File: config.mk
export PLATFORM = ihp-sg13g2
export DESIGN_NAME = alu_arbiter
export DESIGN_NICKNAME = d
export VERILOG_FILES = /design/src/rtl/alu_pkg.sv /design/src/rtl/alu.sv /design/src/rtl/alu_arbiter.sv
export SDC_FILE = /design/constraint.sdc
export NUM_CORES = 1
export LEC_CHECK = 0
export ABC_AREA = 1
export ABC_CLOCK_PERIOD_IN_PS = 3500
export BUFFER_PORTS_ARGS = -buffer_cell sg13g2_buf_2
export CORE_MARGIN = 20
export CORE_UTILIZATION = 50
export CTS_BUF_LIST = sg13g2_buf_16
export CTS_CLUSTER_DIAMETER = 200
export DETAILED_ROUTE_END_ITERATION = 7
export PLACE_DENSITY = 0.7
export SLEW_MARGIN = 20
export SYNTH_ARGS = -nofsm -noshare
export SYNTH_HDL_FRONTEND = slang
export SYNTH_SLANG_ARGS = --single-unit
File: constraint.sdc
create_clock -name clk -period 3.5 [get_ports clk]
set_input_delay 0.175 -clock clk [delete_from_list [all_inputs] [get_ports clk]]
set_output_delay 0.175 -clock clk [all_outputs]
set_load 0.05 [all_outputs]
File: src/rtl/alu_pkg.sv
// -----------------------------------------------------------------------------
// alu_pkg
// Shared definitions for the ALU and the two-port ALU arbiter.
//   ALU_OP_W        : opcode width
//   ALU_ADD..ALU_SLTU : opcode encodings understood by alu
//   arb_state_t     : arbiter FSM states
//   arb_operand_t   : one latched request (operands, opcode, issuing port)
//   alu_op_illegal  : true for encodings outside ADD..SLTU
// -----------------------------------------------------------------------------
package alu_pkg;

  localparam int ALU_OP_W = 4;

  localparam logic [ALU_OP_W-1:0] ALU_ADD  = 4'b0000;
  localparam logic [ALU_OP_W-1:0] ALU_SUB  = 4'b0001;
  localparam logic [ALU_OP_W-1:0] ALU_AND  = 4'b0010;
  localparam logic [ALU_OP_W-1:0] ALU_OR   = 4'b0011;
  localparam logic [ALU_OP_W-1:0] ALU_XOR  = 4'b0100;
  localparam logic [ALU_OP_W-1:0] ALU_SLL  = 4'b0101;
  localparam logic [ALU_OP_W-1:0] ALU_SRL  = 4'b0110;
  localparam logic [ALU_OP_W-1:0] ALU_SRA  = 4'b0111;
  localparam logic [ALU_OP_W-1:0] ALU_SLT  = 4'b1000;
  localparam logic [ALU_OP_W-1:0] ALU_SLTU = 4'b1001;

  typedef enum logic [1:0] {
    ARB_IDLE = 2'd0,
    ARB_EXEC = 2'd1,
    ARB_DONE = 2'd2
  } arb_state_t;

  typedef struct packed {
    logic [31:0]         a;
    logic [31:0]         b;
    logic [ALU_OP_W-1:0] op;
    logic                id;
  } arb_operand_t;

  // Every encoding above SLTU is unassigned.
  function automatic logic alu_op_illegal(input logic [ALU_OP_W-1:0] op);
    return (op > ALU_SLTU);
  endfunction

endpackage

File: src/rtl/alu.sv
// -----------------------------------------------------------------------------
// alu
// Purely combinational 32-bit ALU.
//   a, b        : operands (b[4:0] is the shift amount for shifts)
//   alu_control : opcode, encodings from alu_pkg
//   result      : operation result (0 for unassigned opcodes)
//   zero        : result == 0
// -----------------------------------------------------------------------------
module alu
  import alu_pkg::*;
(
  input  logic [31:0]         a,
  input  logic [31:0]         b,
  input  logic [ALU_OP_W-1:0] alu_control,
  output logic [31:0]         result,
  output logic                zero
);

  logic [4:0] shamt;

  assign shamt = b[4:0];

  always_comb begin
    result = '0;
    case (alu_control)
      ALU_ADD:  result = a + b;
      ALU_SUB:  result = a - b;
      ALU_AND:  result = a & b;
      ALU_OR:   result = a | b;
      ALU_XOR:  result = a ^ b;
      ALU_SLL:  result = a << shamt;
      ALU_SRL:  result = a >> shamt;
      ALU_SRA:  result = $signed(a) >>> shamt;
      ALU_SLT:  result = {31'b0, ($signed(a) < $signed(b))};
      ALU_SLTU: result = {31'b0, (a < b)};
      default:  result = '0;
    endcase
  end

  assign zero = (result == 32'd0);

endmodule

File: src/rtl/alu_arbiter.sv
// -----------------------------------------------------------------------------
// alu_arbiter
// Shares one combinational alu between two requesters. One operation is in
// flight at a time: IDLE -> (accept) -> EXEC -> DONE -> (rsp taken) -> IDLE,
// or straight back to EXEC when a new request is accepted while the response
// is being taken. Acceptance in cycle N gives rsp_valid in cycle N+2.
//
// Parameters
//   FIXED_PRIO : 0 = round-robin between ports, 1 = port 0 always wins a tie
//
// Ports
//   clk, rst_n                 : clock, asynchronous active-low reset
//   reqN_valid / reqN_ready    : request handshake for port N (N = 0, 1)
//   reqN_a, reqN_b, reqN_op    : operands and opcode for port N
//   rsp_valid / rsp_ready      : response handshake
//   rsp_id                     : port that issued the response
//   rsp_result, rsp_zero       : ALU result and result == 0
//   rsp_err                    : illegal opcode flag
//
// Build option
//   ALU_ARB_OPCHECK_EN : when defined, opcodes 1010-1111 return rsp_err=1,
//                        rsp_result=0, rsp_zero=1. When undefined rsp_err is
//                        tied low and the ALU output is returned unchanged.
// -----------------------------------------------------------------------------
module alu_arbiter
  import alu_pkg::*;
#(
  parameter int FIXED_PRIO = 0
) (
  input  logic                clk,
  input  logic                rst_n,

  input  logic                req0_valid,
  output logic                req0_ready,
  input  logic [31:0]         req0_a,
  input  logic [31:0]         req0_b,
  input  logic [ALU_OP_W-1:0] req0_op,

  input  logic                req1_valid,
  output logic                req1_ready,
  input  logic [31:0]         req1_a,
  input  logic [31:0]         req1_b,
  input  logic [ALU_OP_W-1:0] req1_op,

  output logic                rsp_valid,
  input  logic                rsp_ready,
  output logic                rsp_id,
  output logic [31:0]         rsp_result,
  output logic                rsp_zero,
  output logic                rsp_err
);

  arb_state_t   state;
  arb_state_t   state_next;

  logic         last_grant;
  logic         any_valid;
  logic         grant_id;
  logic         can_accept;
  logic         accept;

  arb_operand_t opnd;

  logic [31:0]  alu_result;
  logic         alu_zero;
  logic [31:0]  result_next;
  logic         zero_next;

  // ---------------------------------------------------------------------------
  // Port selection. last_grant = 1 after reset so port 0 wins the first tie.
  // When neither port is valid grant_id is irrelevant because accept is low.
  // ---------------------------------------------------------------------------
  always_comb begin
    any_valid = req0_valid | req1_valid;
    grant_id  = 1'b0;
    if (req0_valid && req1_valid) begin
      grant_id = (FIXED_PRIO != 0) ? 1'b0 : ~last_grant;
    end else if (req1_valid) begin
      grant_id = 1'b1;
    end
  end

  // ---------------------------------------------------------------------------
  // FSM: state register
  // ---------------------------------------------------------------------------
  always_ff @(posedge clk or negedge rst_n) begin
    if (!rst_n) begin
      state <= ARB_IDLE;
    end else begin
      state <= state_next;
    end
  end

  // ---------------------------------------------------------------------------
  // FSM: next state. DONE falls through to EXEC when the response is taken
  // and a new request is accepted in the same cycle.
  // ---------------------------------------------------------------------------
  always_comb begin
    state_next = state;
    case (state)
      ARB_IDLE: begin
        if (any_valid) begin
          state_next = ARB_EXEC;
        end
      end
      ARB_EXEC: begin
        state_next = ARB_DONE;
      end
      ARB_DONE: begin
        if (rsp_ready) begin
          state_next = any_valid ? ARB_EXEC : ARB_IDLE;
        end
      end
      default: begin
        state_next = ARB_IDLE;
      end
    endcase
  end

  // ---------------------------------------------------------------------------
  // FSM: outputs. A request can only be taken when the response register is
  // free or is being emptied this very cycle.
  // ---------------------------------------------------------------------------
  always_comb begin
    can_accept = (state == ARB_IDLE) || ((state == ARB_DONE) && rsp_ready);
    accept     = can_accept && any_valid;
    req0_ready = accept && !grant_id;
    req1_ready = accept && grant_id;
    rsp_valid  = (state == ARB_DONE);
  end

  // ---------------------------------------------------------------------------
  // Round-robin history, updated only when a request is actually accepted.
  // ---------------------------------------------------------------------------
  always_ff @(posedge clk or negedge rst_n) begin
    if (!rst_n) begin
      last_grant <= 1'b1;
    end else if (accept) begin
      last_grant <= grant_id;
    end
  end

  // ---------------------------------------------------------------------------
  // Operand register: captures the granted port's request on acceptance.
  // ---------------------------------------------------------------------------
  always_ff @(posedge clk or negedge rst_n) begin
    if (!rst_n) begin
      opnd <= '0;
    end else if (accept) begin
      if (grant_id) begin
        opnd.a  <= req1_a;
        opnd.b  <= req1_b;
        opnd.op <= req1_op;
        opnd.id <= 1'b1;
      end else begin
        opnd.a  <= req0_a;
        opnd.b  <= req0_b;
        opnd.op <= req0_op;
        opnd.id <= 1'b0;
      end
    end
  end

  alu u_alu (
    .a           (opnd.a),
    .b           (opnd.b),
    .alu_control (opnd.op),
    .result      (alu_result),
    .zero        (alu_zero)
  );

`ifdef ALU_ARB_OPCHECK_EN
  logic op_illegal;
  logic rsp_err_q;

  // Illegal opcodes bypass the ALU and report an error with a zero result.
  always_comb begin
    op_illegal  = alu_op_illegal(opnd.op);
    result_next = op_illegal ? 32'd0 : alu_result;
    zero_next   = op_illegal ? 1'b1 : alu_zero;
  end

  always_ff @(posedge clk or negedge rst_n) begin
    if (!rst_n) begin
      rsp_err_q <= 1'b0;
    end else if (state == ARB_EXEC) begin
      rsp_err_q <= op_illegal;
    end
  end

  assign rsp_err = rsp_err_q;
`else
  always_comb begin
    result_next = alu_result;
    zero_next   = alu_zero;
  end

  assign rsp_err = 1'b0;
`endif

  // ---------------------------------------------------------------------------
  // Response register: loaded once in EXEC, then held through DONE so the
  // outputs stay stable while the consumer stalls.
  // ---------------------------------------------------------------------------
  always_ff @(posedge clk or negedge rst_n) begin
    if (!rst_n) begin
      rsp_result <= '0;
      rsp_zero   <= 1'b0;
      rsp_id     <= 1'b0;
    end else if (state == ARB_EXEC) begin
      rsp_result <= result_next;
      rsp_zero   <= zero_next;
      rsp_id     <= opnd.id;
    end
  end

endmodule

==> impl_metrics.json, run 1 <==
{
  "outcome": "finished with violations",
  "failed_checks": "fanout limit",
  "synth_compound_area_share_pct": 24.1,
  "ioPinCount": 179,
  "syn_avg_cell_area_sq_um": 11.0,
  "final_common_cell": "nand2_1",
  "regArea_sq_um": 5200,
  "taps": 0,
  "drv_fanout": 1,
  "period_share_pct": 99.5,
  "postLayoutSetupSlackWorst_ps": 18.0,
  "drv_slew": 0,
  "viasPerCell": 6.47,
  "final-hold-violation-count": 0,
  "ys_types": 34,
  "antenna_found_initial": 0,
  "cts_tree": "built",
  "dpl_cell_area_sq_um": 22800,
  "finClkSkew_ps": 4.15,
  "clk_path_buf_depth": 2,
  "syn_inst": 1938,
  "layout_common_cells": "nand2_1, inv_1, buf_1",
  "wl_per_cell_um": 28.0,
  "fmax_mhz": 287,
  "ys_warn_count": 1,
  "n_antenna_cell": 0,
  "stdcell_area_sq_um": 24500,
  "seq_area_frac_synth_pct": 24.4,
  "synthesis.area_sq_um": 21300,
  "setup_tns_ps": 0,
  "drive_gt1_share_pct": 16.9,
  "tightest_slew_ps": 478,
  "drc": 0,
  "slowest_delay_ps": 190,
  "start_util_pct": 51.7,
  "port_buffers": 177,
  "row_count": 53,
  "multi_input_area_sq_um": 13200,
  "worstPathMaxFanout": 7,
  "synth_comb_area_leader": "simple AND/OR/NAND/NOR gates",
  "synthSimpleGateAreaFrac_pct": 31.9,
  "synth_area_leaders": "dfrbpq_1, nand2_1, o21ai_1",
  "hp-class": "in2reg",
  "die_area_sq_um": 60700,
  "cap_violations": 0,
  "insertion_delay_ps": 230,
  "start_kind": "register",
  "vias": 14619,
  "crit_top_cell": "buf_1",
  "clock-root-buffer": "buf_16",
  "crit_required_ps": 3610,
  "grt_pass1_vias": 13787,
  "rsz0062_at_grt": "yes",
  "grtUsageTotal_pct": 13.2,
  "ant_nets": 0,
  "drt_pre_antenna_iters": 4,
  "nets": 2398,
  "synthMuxAreaShare_pct": 3.49,
  "ys_seq_elements": 106,
  "critical_path_class": "reg2reg",
  "synth_top_area_share_pct": 24.4,
  "die_h_um": 246,
  "synthXorXnorAreaFrac_pct": 1.23,
  "dp_hpwl_mm": 52.5,
  "fill_cells": 2467,
  "setup_viol": 0,
  "ys.flop_type": "dfrbpq_1",
  "end_kind": "register",
  "drt_iter0_drc": 1175,
  "cp_slowest_cell": "dfrbpq_2",
  "timing.hold.ws_ps": 121,
  "routed_wl_mm": 63.4,
  "syn_nets": 2079,
  "fp.dieW_um": 246,
  "gr-total-overflow": 0,
  "worstPathArrival_ps": 3590,
  "yosysTopAreaCell": "dfrbpq_1",
  "grt_max_degree": 17,
  "post-place-ws_ps": -180,
  "period_minus_slack_ps": 3480,
  "cts.sinks": 106,
  "cts_buffers": 17,
  "clk_pin_slew_worst_paths_ps": 30,
  "routabilityCongestion": 0.670,
  "grt_pass1_wl_mm": 92.9,
  "area_delta_synth_final_pct": 15.0,
  "htreeDepth": 4,
  "core_area_sq_um": 41300,
  "max_slew_margin_pct": 80.9
}
[through the flow]
step                utilization [%]  cells
floorplan                         -   1938
global placement               55.3   2168
detailed placement             55.3   2170
CTS                            57.4   2194
global route                   59.4   2261
finish                         59.4   2261
[path summary, 6_finish.rpt]
check / from / endpoint / slack (ps) / cells after the start
min reg2reg: state[0]$_DFFE_PN0P_ / state[1]$_DFFE_PN0P_ / 290 / 1
max: opnd[5]$_DFFE_PN0P_ / rsp_zero$_DFFE_PN0P_ / 20 / 38
max reg2reg: opnd[5]$_DFFE_PN0P_ / rsp_zero$_DFFE_PN0P_ / 20 / 38
min in group asynchronous: rst_n / opnd[62]$_DFFE_PN0P_ / 150 / 1
min: req0_b[23] / opnd[28]$_DFFE_PN0P_ / 120 / 3
max in group asynchronous: rst_n / rsp_result[1]$_DFFE_PN0P_ / 2470 / 5
[cells in the mapped netlist, types with 11 or more instances]
cell,number
nand2_1,307
inv_1,256
o21ai_1,199
a21oi_1,198
nor2_1,193
nand3_1,123
buf_1,111
dfrbpq_1,106
a22oi_1,93
nand2_2,67
nand2b_1,44
mux2_1,41
a221oi_1,21
buf_2,21
xnor2_1,18
nor3_1,15
nor2_2,14
nor2b_1,12
a21o_1,11
nor4_1,11
[kinds of logic after synthesis]
group / after synthesis
AOI/OAI and AO/OA: 527
and+or+nand+nor: 821
DFF: 106
other: 1
muxes: 41
buffers and inverters: 424
xor gates and xnor gates: 18
[worst max-delay path, delay by kind of cell, from the launching register on]
kind,cells,cell delay [ps]
buf+inv,15,1180
flops,1,190
compound gates,5,520
simple gates,18,1480
[per-layer routing]
metal   global-route usage, %  vias to the layer above  routed length [um]
Metal3                   23.5                      860               30400
Metal2                   28.4                     6597               26300
Metal5                 0.0848                        -                 807
Metal4                   1.20                       76                5920
Metal1                      -                     7086                   -
[cell type report]
cell class,count,share of cell area (%)
clock buffers,17,3.15
flip-flops and latches,106,21.2
multi-input cells,1407,53.6
repair buffers,458,15.8
tie cells,1,0.0296
inverters,266,6.04
clock inverters,6,0.133
[state kept, by name, indices dropped and copies added (netlist names)]
register / flops
rsp_zero: 1
last_grant: 1
rsp_result: 32
state: 2
rsp_id: 1
opnd: 69
[timing repair]
item	in CTS	in global routing
resized for setup	7	75
hold endpoints to repair	0	0
pin swaps	0	45
hold buffers	0	0
gates cloned	0	0
setup buffers	1	68
setup endpoints to repair	3	8
Power of run 1 is left out: the tool's default activity adds up to more than one toggle a clock period on the data nets, which glitch-free logic cannot reach.
==> run 2: changes to the inputs <==
--- a/config.mk
+++ b/config.mk
@@ -5,7 +5,6 @@
 export SDC_FILE = /design/constraint.sdc
 export NUM_CORES = 1
 export LEC_CHECK = 0
-export ABC_AREA = 1
 export ABC_CLOCK_PERIOD_IN_PS = 3500
 export BUFFER_PORTS_ARGS = -buffer_cell sg13g2_buf_2
 export CORE_MARGIN = 20
==> impl_metrics.json, run 2 <==
{
  "fill_cells": 2841,
  "synth_comb_area_leader": "compound AO/OA/AOI/OAI gates",
  "syn_nets": 2076,
  "period_share_pct": 94.5,
  "final_common_cell": "o21ai_1",
  "worstPathMaxFanout": 8,
  "cts.sinks": 106,
  "n_antenna_cell": 0,
  "finClkSkew_ps": 3.43,
  "timing.hold.ws_ps": 125,
  "synthXorXnorAreaFrac_pct": 2.71,
  "largest_reg_flops": 69,
  "gr-total-overflow": 0,
  "taps": 0,
  "yosysTopAreaCell": "dfrbpq_1",
  "seq_area_frac_synth_pct": 21.5,
  "reg2reg_from": "opnd[5]$_DFFE_PN0P_",
  "failed_checks": "fanout limit",
  "stdcell_area_sq_um": 26100,
  "syn_avg_cell_area_sq_um": 12.5,
  "cts_buffers": 17,
  "rsz0062_at_grt": "no",
  "drc": 0,
  "clk_path_buf_depth": 2,
  "insertion_delay_ps": 220,
  "drv_fanout": 1,
  "routabilityCongestion": 0.635,
  "outcome": "finished with violations",
  "routed_wl_mm": 71.2,
  "clk_pin_slew_worst_paths_ps": 30,
  "hold_depth": 3,
  "cts_tree": "built",
  "syn_inst": 1935,
  "hold_path_end": "opnd[45]$_DFFE_PN0P_",
  "synthMuxAreaShare_pct": 14.2,
  "reg2reg_to": "rsp_zero$_DFFE_PN0P_",
  "drive_gt1_share_pct": 10.2,
  "antenna_found_initial": 0,
  "vias": 15499,
  "port_buffers": 177,
  "drt_pre_antenna_iters": 6,
  "hp-start": "req0_a[8]",
  "max_slew_margin_pct": 76.6,
  "top_register": "opnd",
  "nets": 2264,
  "wl_metal2_mm": 30.2,
  "reg2regPathDepth": 16,
  "start_kind": "register",
  "ant_nets": 0,
  "start_util_pct": 51.1,
  "ioPinCount": 179,
  "synth_top_area_share_pct": 21.5,
  "htreeDepth": 4,
  "grtUsageTotal_pct": 13.5,
  "row_count": 57,
  "drt_iter0_drc": 1386,
  "grt_pass1_wl_mm": 107,
  "synth_area_leaders": "dfrbpq_1, o21ai_1, mux2_1",
  "grt_max_degree": 17,
  "dp_hpwl_mm": 58.8,
  "rrSetupSlack_ps": 190,
  "synthesis.area_sq_um": 24100,
  "die_h_um": 260,
  "setup_viol": 0,
  "ys_seq_elements": 106,
  "synthSimpleGateAreaFrac_pct": 22.6,
  "synthTopCellsByCount": "o21ai_1, buf_1, nor2_1",
  "worstPathArrival_ps": 3400,
  "reg_top3": "opnd (69), rsp_result (32), state (2)",
  "fp.dieW_um": 260,
  "crit_required_ps": 3590,
  "dpl_cell_area_sq_um": 25200,
  "viasPerCell": 7.29,
  "yosysMostFrequentCell": "o21ai_1",
  "layout_common_cells": "o21ai_1, buf_1, buf_2",
  "top_layer": "Metal5",
  "end_kind": "register",
  "grt_pass1_vias": 14851,
  "period_minus_slack_ps": 3310,
  "area_delta_synth_final_pct": 7.96,
  "dr_wl_metal4_mm": 6.43,
  "drv_slew": 0,
  "fmax_mhz": 302,
  "clock-root-buffer": "buf_16",
  "hold_buffers": 0,
  "synth_compound_area_share_pct": 26.5,
  "wl_per_cell_um": 33.5,
  "ys_warn_count": 1,
  "tightest_slew_ps": 588,
  "core_area_sq_um": 47300,
  "setup_tns_ps": 0,
  "cap_violations": 0,
  "die_area_sq_um": 67400,
  "wl_metal3_mm": 33.4,
  "final-hold-violation-count": 0,
  "critical_path_class": "reg2reg",
  "ys.flop_type": "dfrbpq_1",
  "hp-class": "in2reg",
  "ys_types": 39
}
run 2: cell count changes after synthesis, sizes merged, moves of 33 or more:
| cell | delta |
|---|---|
| buf | +110 |
| a221oi | +43 |
| mux4 | +40 |
| nor2 | -56 |
| mux2 | +64 |
| nand3 | -68 |
| o21ai | +85 |
| inv | -160 |
| a21oi | -61 |
| nand2 | -225 |
| and2 | +39 |
| nor3 | +33 |
run 2: worst max path at each step:
stage,start,endpoint,depth (start not counted)
after floorplan,opnd[5]$_DFFE_PN0P_,rsp_zero$_DFFE_PN0P_,16
after global placement,opnd[6]$_DFFE_PN0P_,rsp_zero$_DFFE_PN0P_,16
after detailed placement,opnd[5]$_DFFE_PN0P_,rsp_zero$_DFFE_PN0P_,16
after CTS,opnd[5]$_DFFE_PN0P_,rsp_zero$_DFFE_PN0P_,16
after global routing,opnd[5]$_DFFE_PN0P_,rsp_zero$_DFFE_PN0P_,16
final,opnd[5]$_DFFE_PN0P_,rsp_zero$_DFFE_PN0P_,16
run 2: critical path, cell delays in order (launching register included):
cell	delay, ps
dfrbpq_1	240
buf_1	250
buf_1	300
buf_1	230
mux4_1	280
mux2_1	150
a221oi_1	210
mux2_1	150
nand2_1	50
a221oi_1	160
and2_1	130
and4_1	160
nand4_1	210
or4_1	260
nor4_2	150
nand4_1	130
o21ai_1	100
run 2: cell type report:
cell class	count	area, sq um	share of cell area, %
multi-input cells	1454	16000	61.2
flip-flops and latches	106	5190	19.9
repair buffers	437	3510	13.5
clock buffers	17	771	2.96
inverters	106	584	2.24
clock inverters	6	32.7	0.125
tie cells	1	7.26	0.0279
run 2: stage by stage:
stage | cells | worst slack [ps] | utilization [%]
after detailed placement | 2103 | 227 | 53.4
after global placement | 2103 | 253 | 53.4
after CTS | 2126 | 156 | 55.1
after floorplan | 1935 | 1040 | -
final | 2127 | 194 | 55.1
after global routing | 2127 | 22.1 | 55.1
run 2: repair_timing:
| item | 4_1_cts | 5_1_grt |
|---|---|---|
| resized for setup | 0 | 4 |
| setup buffers | 0 | 1 |
| setup endpoints to repair | 0 | 1 |
run 2: cell families after synthesis:
kind of cell,Yosys count
xor+xnor,45
buf+inv,374
flops,106
compound gates,630
simple gates,634
mux,145
other cells,1
run 2: per-layer routing:
metal,vias to the layer above,track usage (%)
Metal4,75,1.40
Metal5,-,0.430
Metal2,7156,30.2
Metal1,7320,-
Metal3,948,23.0
Power of run 2 is left out for the same reason.
==> run 3: changes to the inputs <==
--- a/config.mk
+++ b/config.mk
@@ -5,14 +5,15 @@
 export SDC_FILE = /design/constraint.sdc
 export NUM_CORES = 1
 export LEC_CHECK = 0
-export ABC_CLOCK_PERIOD_IN_PS = 3500
+export ABC_CLOCK_PERIOD_IN_PS = 2800
 export BUFFER_PORTS_ARGS = -buffer_cell sg13g2_buf_2
 export CORE_MARGIN = 20
 export CORE_UTILIZATION = 50
 export CTS_BUF_LIST = sg13g2_buf_16
 export CTS_CLUSTER_DIAMETER = 200
 export DETAILED_ROUTE_END_ITERATION = 7
-export PLACE_DENSITY = 0.7
+export GPL_ROUTABILITY_DRIVEN = 0
+export PLACE_DENSITY = 0.72
 export SLEW_MARGIN = 20
 export SYNTH_ARGS = -nofsm -noshare
 export SYNTH_HDL_FRONTEND = slang
==> constraint.sdc (replaced) <==
create_clock -name clk -period 2.8 [get_ports clk]
set_input_delay 0.14 -clock clk [delete_from_list [all_inputs] [get_ports clk]]
set_output_delay 0.14 -clock clk [all_outputs]
set_load 0.05 [all_outputs]
==> impl_metrics.json, run 3 (same netlist as run 2, synthesis figures left out) <==
{
  "row_count": 57,
  "worstPathMaxFanout": 5,
  "grt_max_degree": 17,
  "largest_reg_flops": 69,
  "port_buffers": 177,
  "max_slew_margin_pct": 73.1,
  "dp_hpwl_mm": 60.1,
  "rrSetupSlack_ps": 30,
  "area_delta_synth_final_pct": 15.2,
  "setup_viol": 0,
  "wl_metal2_mm": 32.1,
  "setup.worst_path.end": "rsp_zero$_DFFE_PN0P_",
  "dr_wl_metal4_mm": 6.83,
  "die_h_um": 260,
  "stdcell_count": 2298,
  "failed_checks": "fanout limit",
  "critical_path_class": "reg2reg",
  "worstPathArrival_ps": 2860,
  "crit_path_start": "opnd[43]$_DFFE_PN0P_",
  "cts_tree": "built",
  "outcome": "finished with violations",
  "reg2regPathDepth": 17,
  "core_area_sq_um": 47300,
  "antenna_found_initial": 0,
  "ioPinCount": 179,
  "period_minus_slack_ps": 2770,
  "dp.cells": 2239,
  "finClkSkew_ps": 5.66,
  "grt_pass1_vias": 15392,
  "htreeDepth": 4,
  "clk_pin_slew_worst_paths_ps": 30,
  "gr-total-overflow": 0,
  "tightest_slew_ps": 676,
  "drt_iter0_drc": 1620,
  "end_kind": "register",
  "cts.sinks": 106,
  "wl_per_cell_um": 32.2,
  "vias": 16436,
  "cts_buffers": 17,
  "drv_slew": 0,
  "fp.dieW_um": 260,
  "wl_metal3_mm": 34.5,
  "reg2reg_to": "rsp_zero$_DFFE_PN0P_",
  "layout_common_cells": "buf_1, o21ai_1, buf_2",
  "hold_buffers": 0,
  "rsz0062_at_grt": "yes",
  "fill_cells": 2723,
  "drc": 0,
  "start_util_pct": 51.1,
  "die_area_sq_um": 67400,
  "start_kind": "register",
  "drv_fanout": 1,
  "crit_required_ps": 2900,
  "final_util_pct": 58.8,
  "period_share_pct": 98.8,
  "hp-class": "in2reg",
  "routed_wl_mm": 73.9,
  "regArea_sq_um": 5210,
  "drive_gt1_share_pct": 14.4,
  "dpl_cell_area_sq_um": 26400,
  "nets": 2435,
  "slowest_delay_ps": 290,
  "clock-root-buffer": "buf_16",
  "drt_pre_antenna_iters": 7,
  "cap_violations": 0,
  "final_common_cell": "buf_1",
  "final-hold-violation-count": 0,
  "viasPerCell": 7.15,
  "ant_nets": 0,
  "fmax_mhz": 362,
  "reg2reg_from": "opnd[43]$_DFFE_PN0P_",
  "n_antenna_cell": 0,
  "grt_pass1_wl_mm": 108,
  "clk_path_buf_depth": 2,
  "cp_slowest_cell": "or4_1",
  "crit_chain": "buf_2 > xor2_1 > nor3_2 > nor2b_1 > a221oi_1 > buf_2 > a21o_1 > buf_2 > a21oi_2 > o21ai_1 > o21ai_1 > a221oi_1 > nand3_1 > or4_1 > nor4_2 > nand4_1 > o21ai_1",
  "insertion_delay_ps": 230,
  "multi_input_area_sq_um": 16100,
  "grtUsageTotal_pct": 13.7,
  "reg_top3": "opnd (69), rsp_result (32), state (2)",
  "stdcell_area_sq_um": 27800,
  "top_register": "opnd",
  "taps": 0
}
==> run 3: worst max-delay path, delay by kind of cell, from the launching register on <==
family / cells / cell delay, ps
DFF: 1 / 210
xor gates and xnor gates: 1 / 150
and+or+nand+nor: 6 / 940
buffers and inverters: 3 / 390
AOI/OAI and AO/OA: 7 / 960
==> run 3: through the flow <==
| step | hold slack, ps | worst slack, ps | setup TNS [ps] |
|---|---|---|---|
| floorplan | 237 | 343 | 0 |
| global placement | 273 | -30.8 | -30.8 |
| detailed placement | 276 | -55.2 | -55.2 |
| CTS | 59.0 | 2.80 | 0 |
| global route | 60.9 | -92.8 | -92.8 |
| finish | 85.7 | 34.4 | 0 |
==> run 3: cell type report <==
| cell class | count | area share [%] |
|---|---|---|
| multi-input combinational | 1454 | 57.8 |
| sequential | 106 | 18.7 |
| timing repair buffer | 608 | 18.4 |
| clock buffer | 17 | 2.77 |
| inverter | 106 | 2.11 |
| clock inverter | 6 | 0.117 |
| tie | 1 | 0.0261 |
==> run 3: timing repair <==
item	4_1_cts	5_1_grt
endpoints found under the hold margin	0	0
endpoints found under the setup margin	1	4
setup buffers	0	36
pin swaps	0	38
gates resized for setup	1	79
==> run 3: worst min path at each step <==
| stage | start | end | slack, ps | depth (start not counted) |
|---|---|---|---|---|
| 3_3_place_gp | rsp_result[7]$_DFFE_PN0P_ | rsp_result[7]$_DFFE_PN0P_ | 270 | 2 |
| 4_1_cts | req0_b[20] | opnd[25]$_DFFE_PN0P_ | 60 | 3 |
| 3_5_place_dp | rsp_result[22]$_DFFE_PN0P_ | rsp_result[22]$_DFFE_PN0P_ | 280 | 2 |
| 6_report | req0_a[9] | opnd[46]$_DFFE_PN0P_ | 90 | 3 |
| 5_1_grt | req0_b[20] | opnd[25]$_DFFE_PN0P_ | 60 | 3 |
| 2_1_floorplan | rst_n | last_grant$_DFFE_PN1P_ | 240 | 0 |
==> run 3: per-layer routing <==
layer | GRT usage [%] | vias to the layer above | share of wire, %
Metal1 | - | 7658 | -
Metal3 | 23.2 | 1086 | 47
Metal2 | 31.5 | 7634 | 43
Metal5 | 0.116 | - | 0.78
Metal4 | 1.06 | 58 | 9.2
Power of run 3 is left out for the same reason.
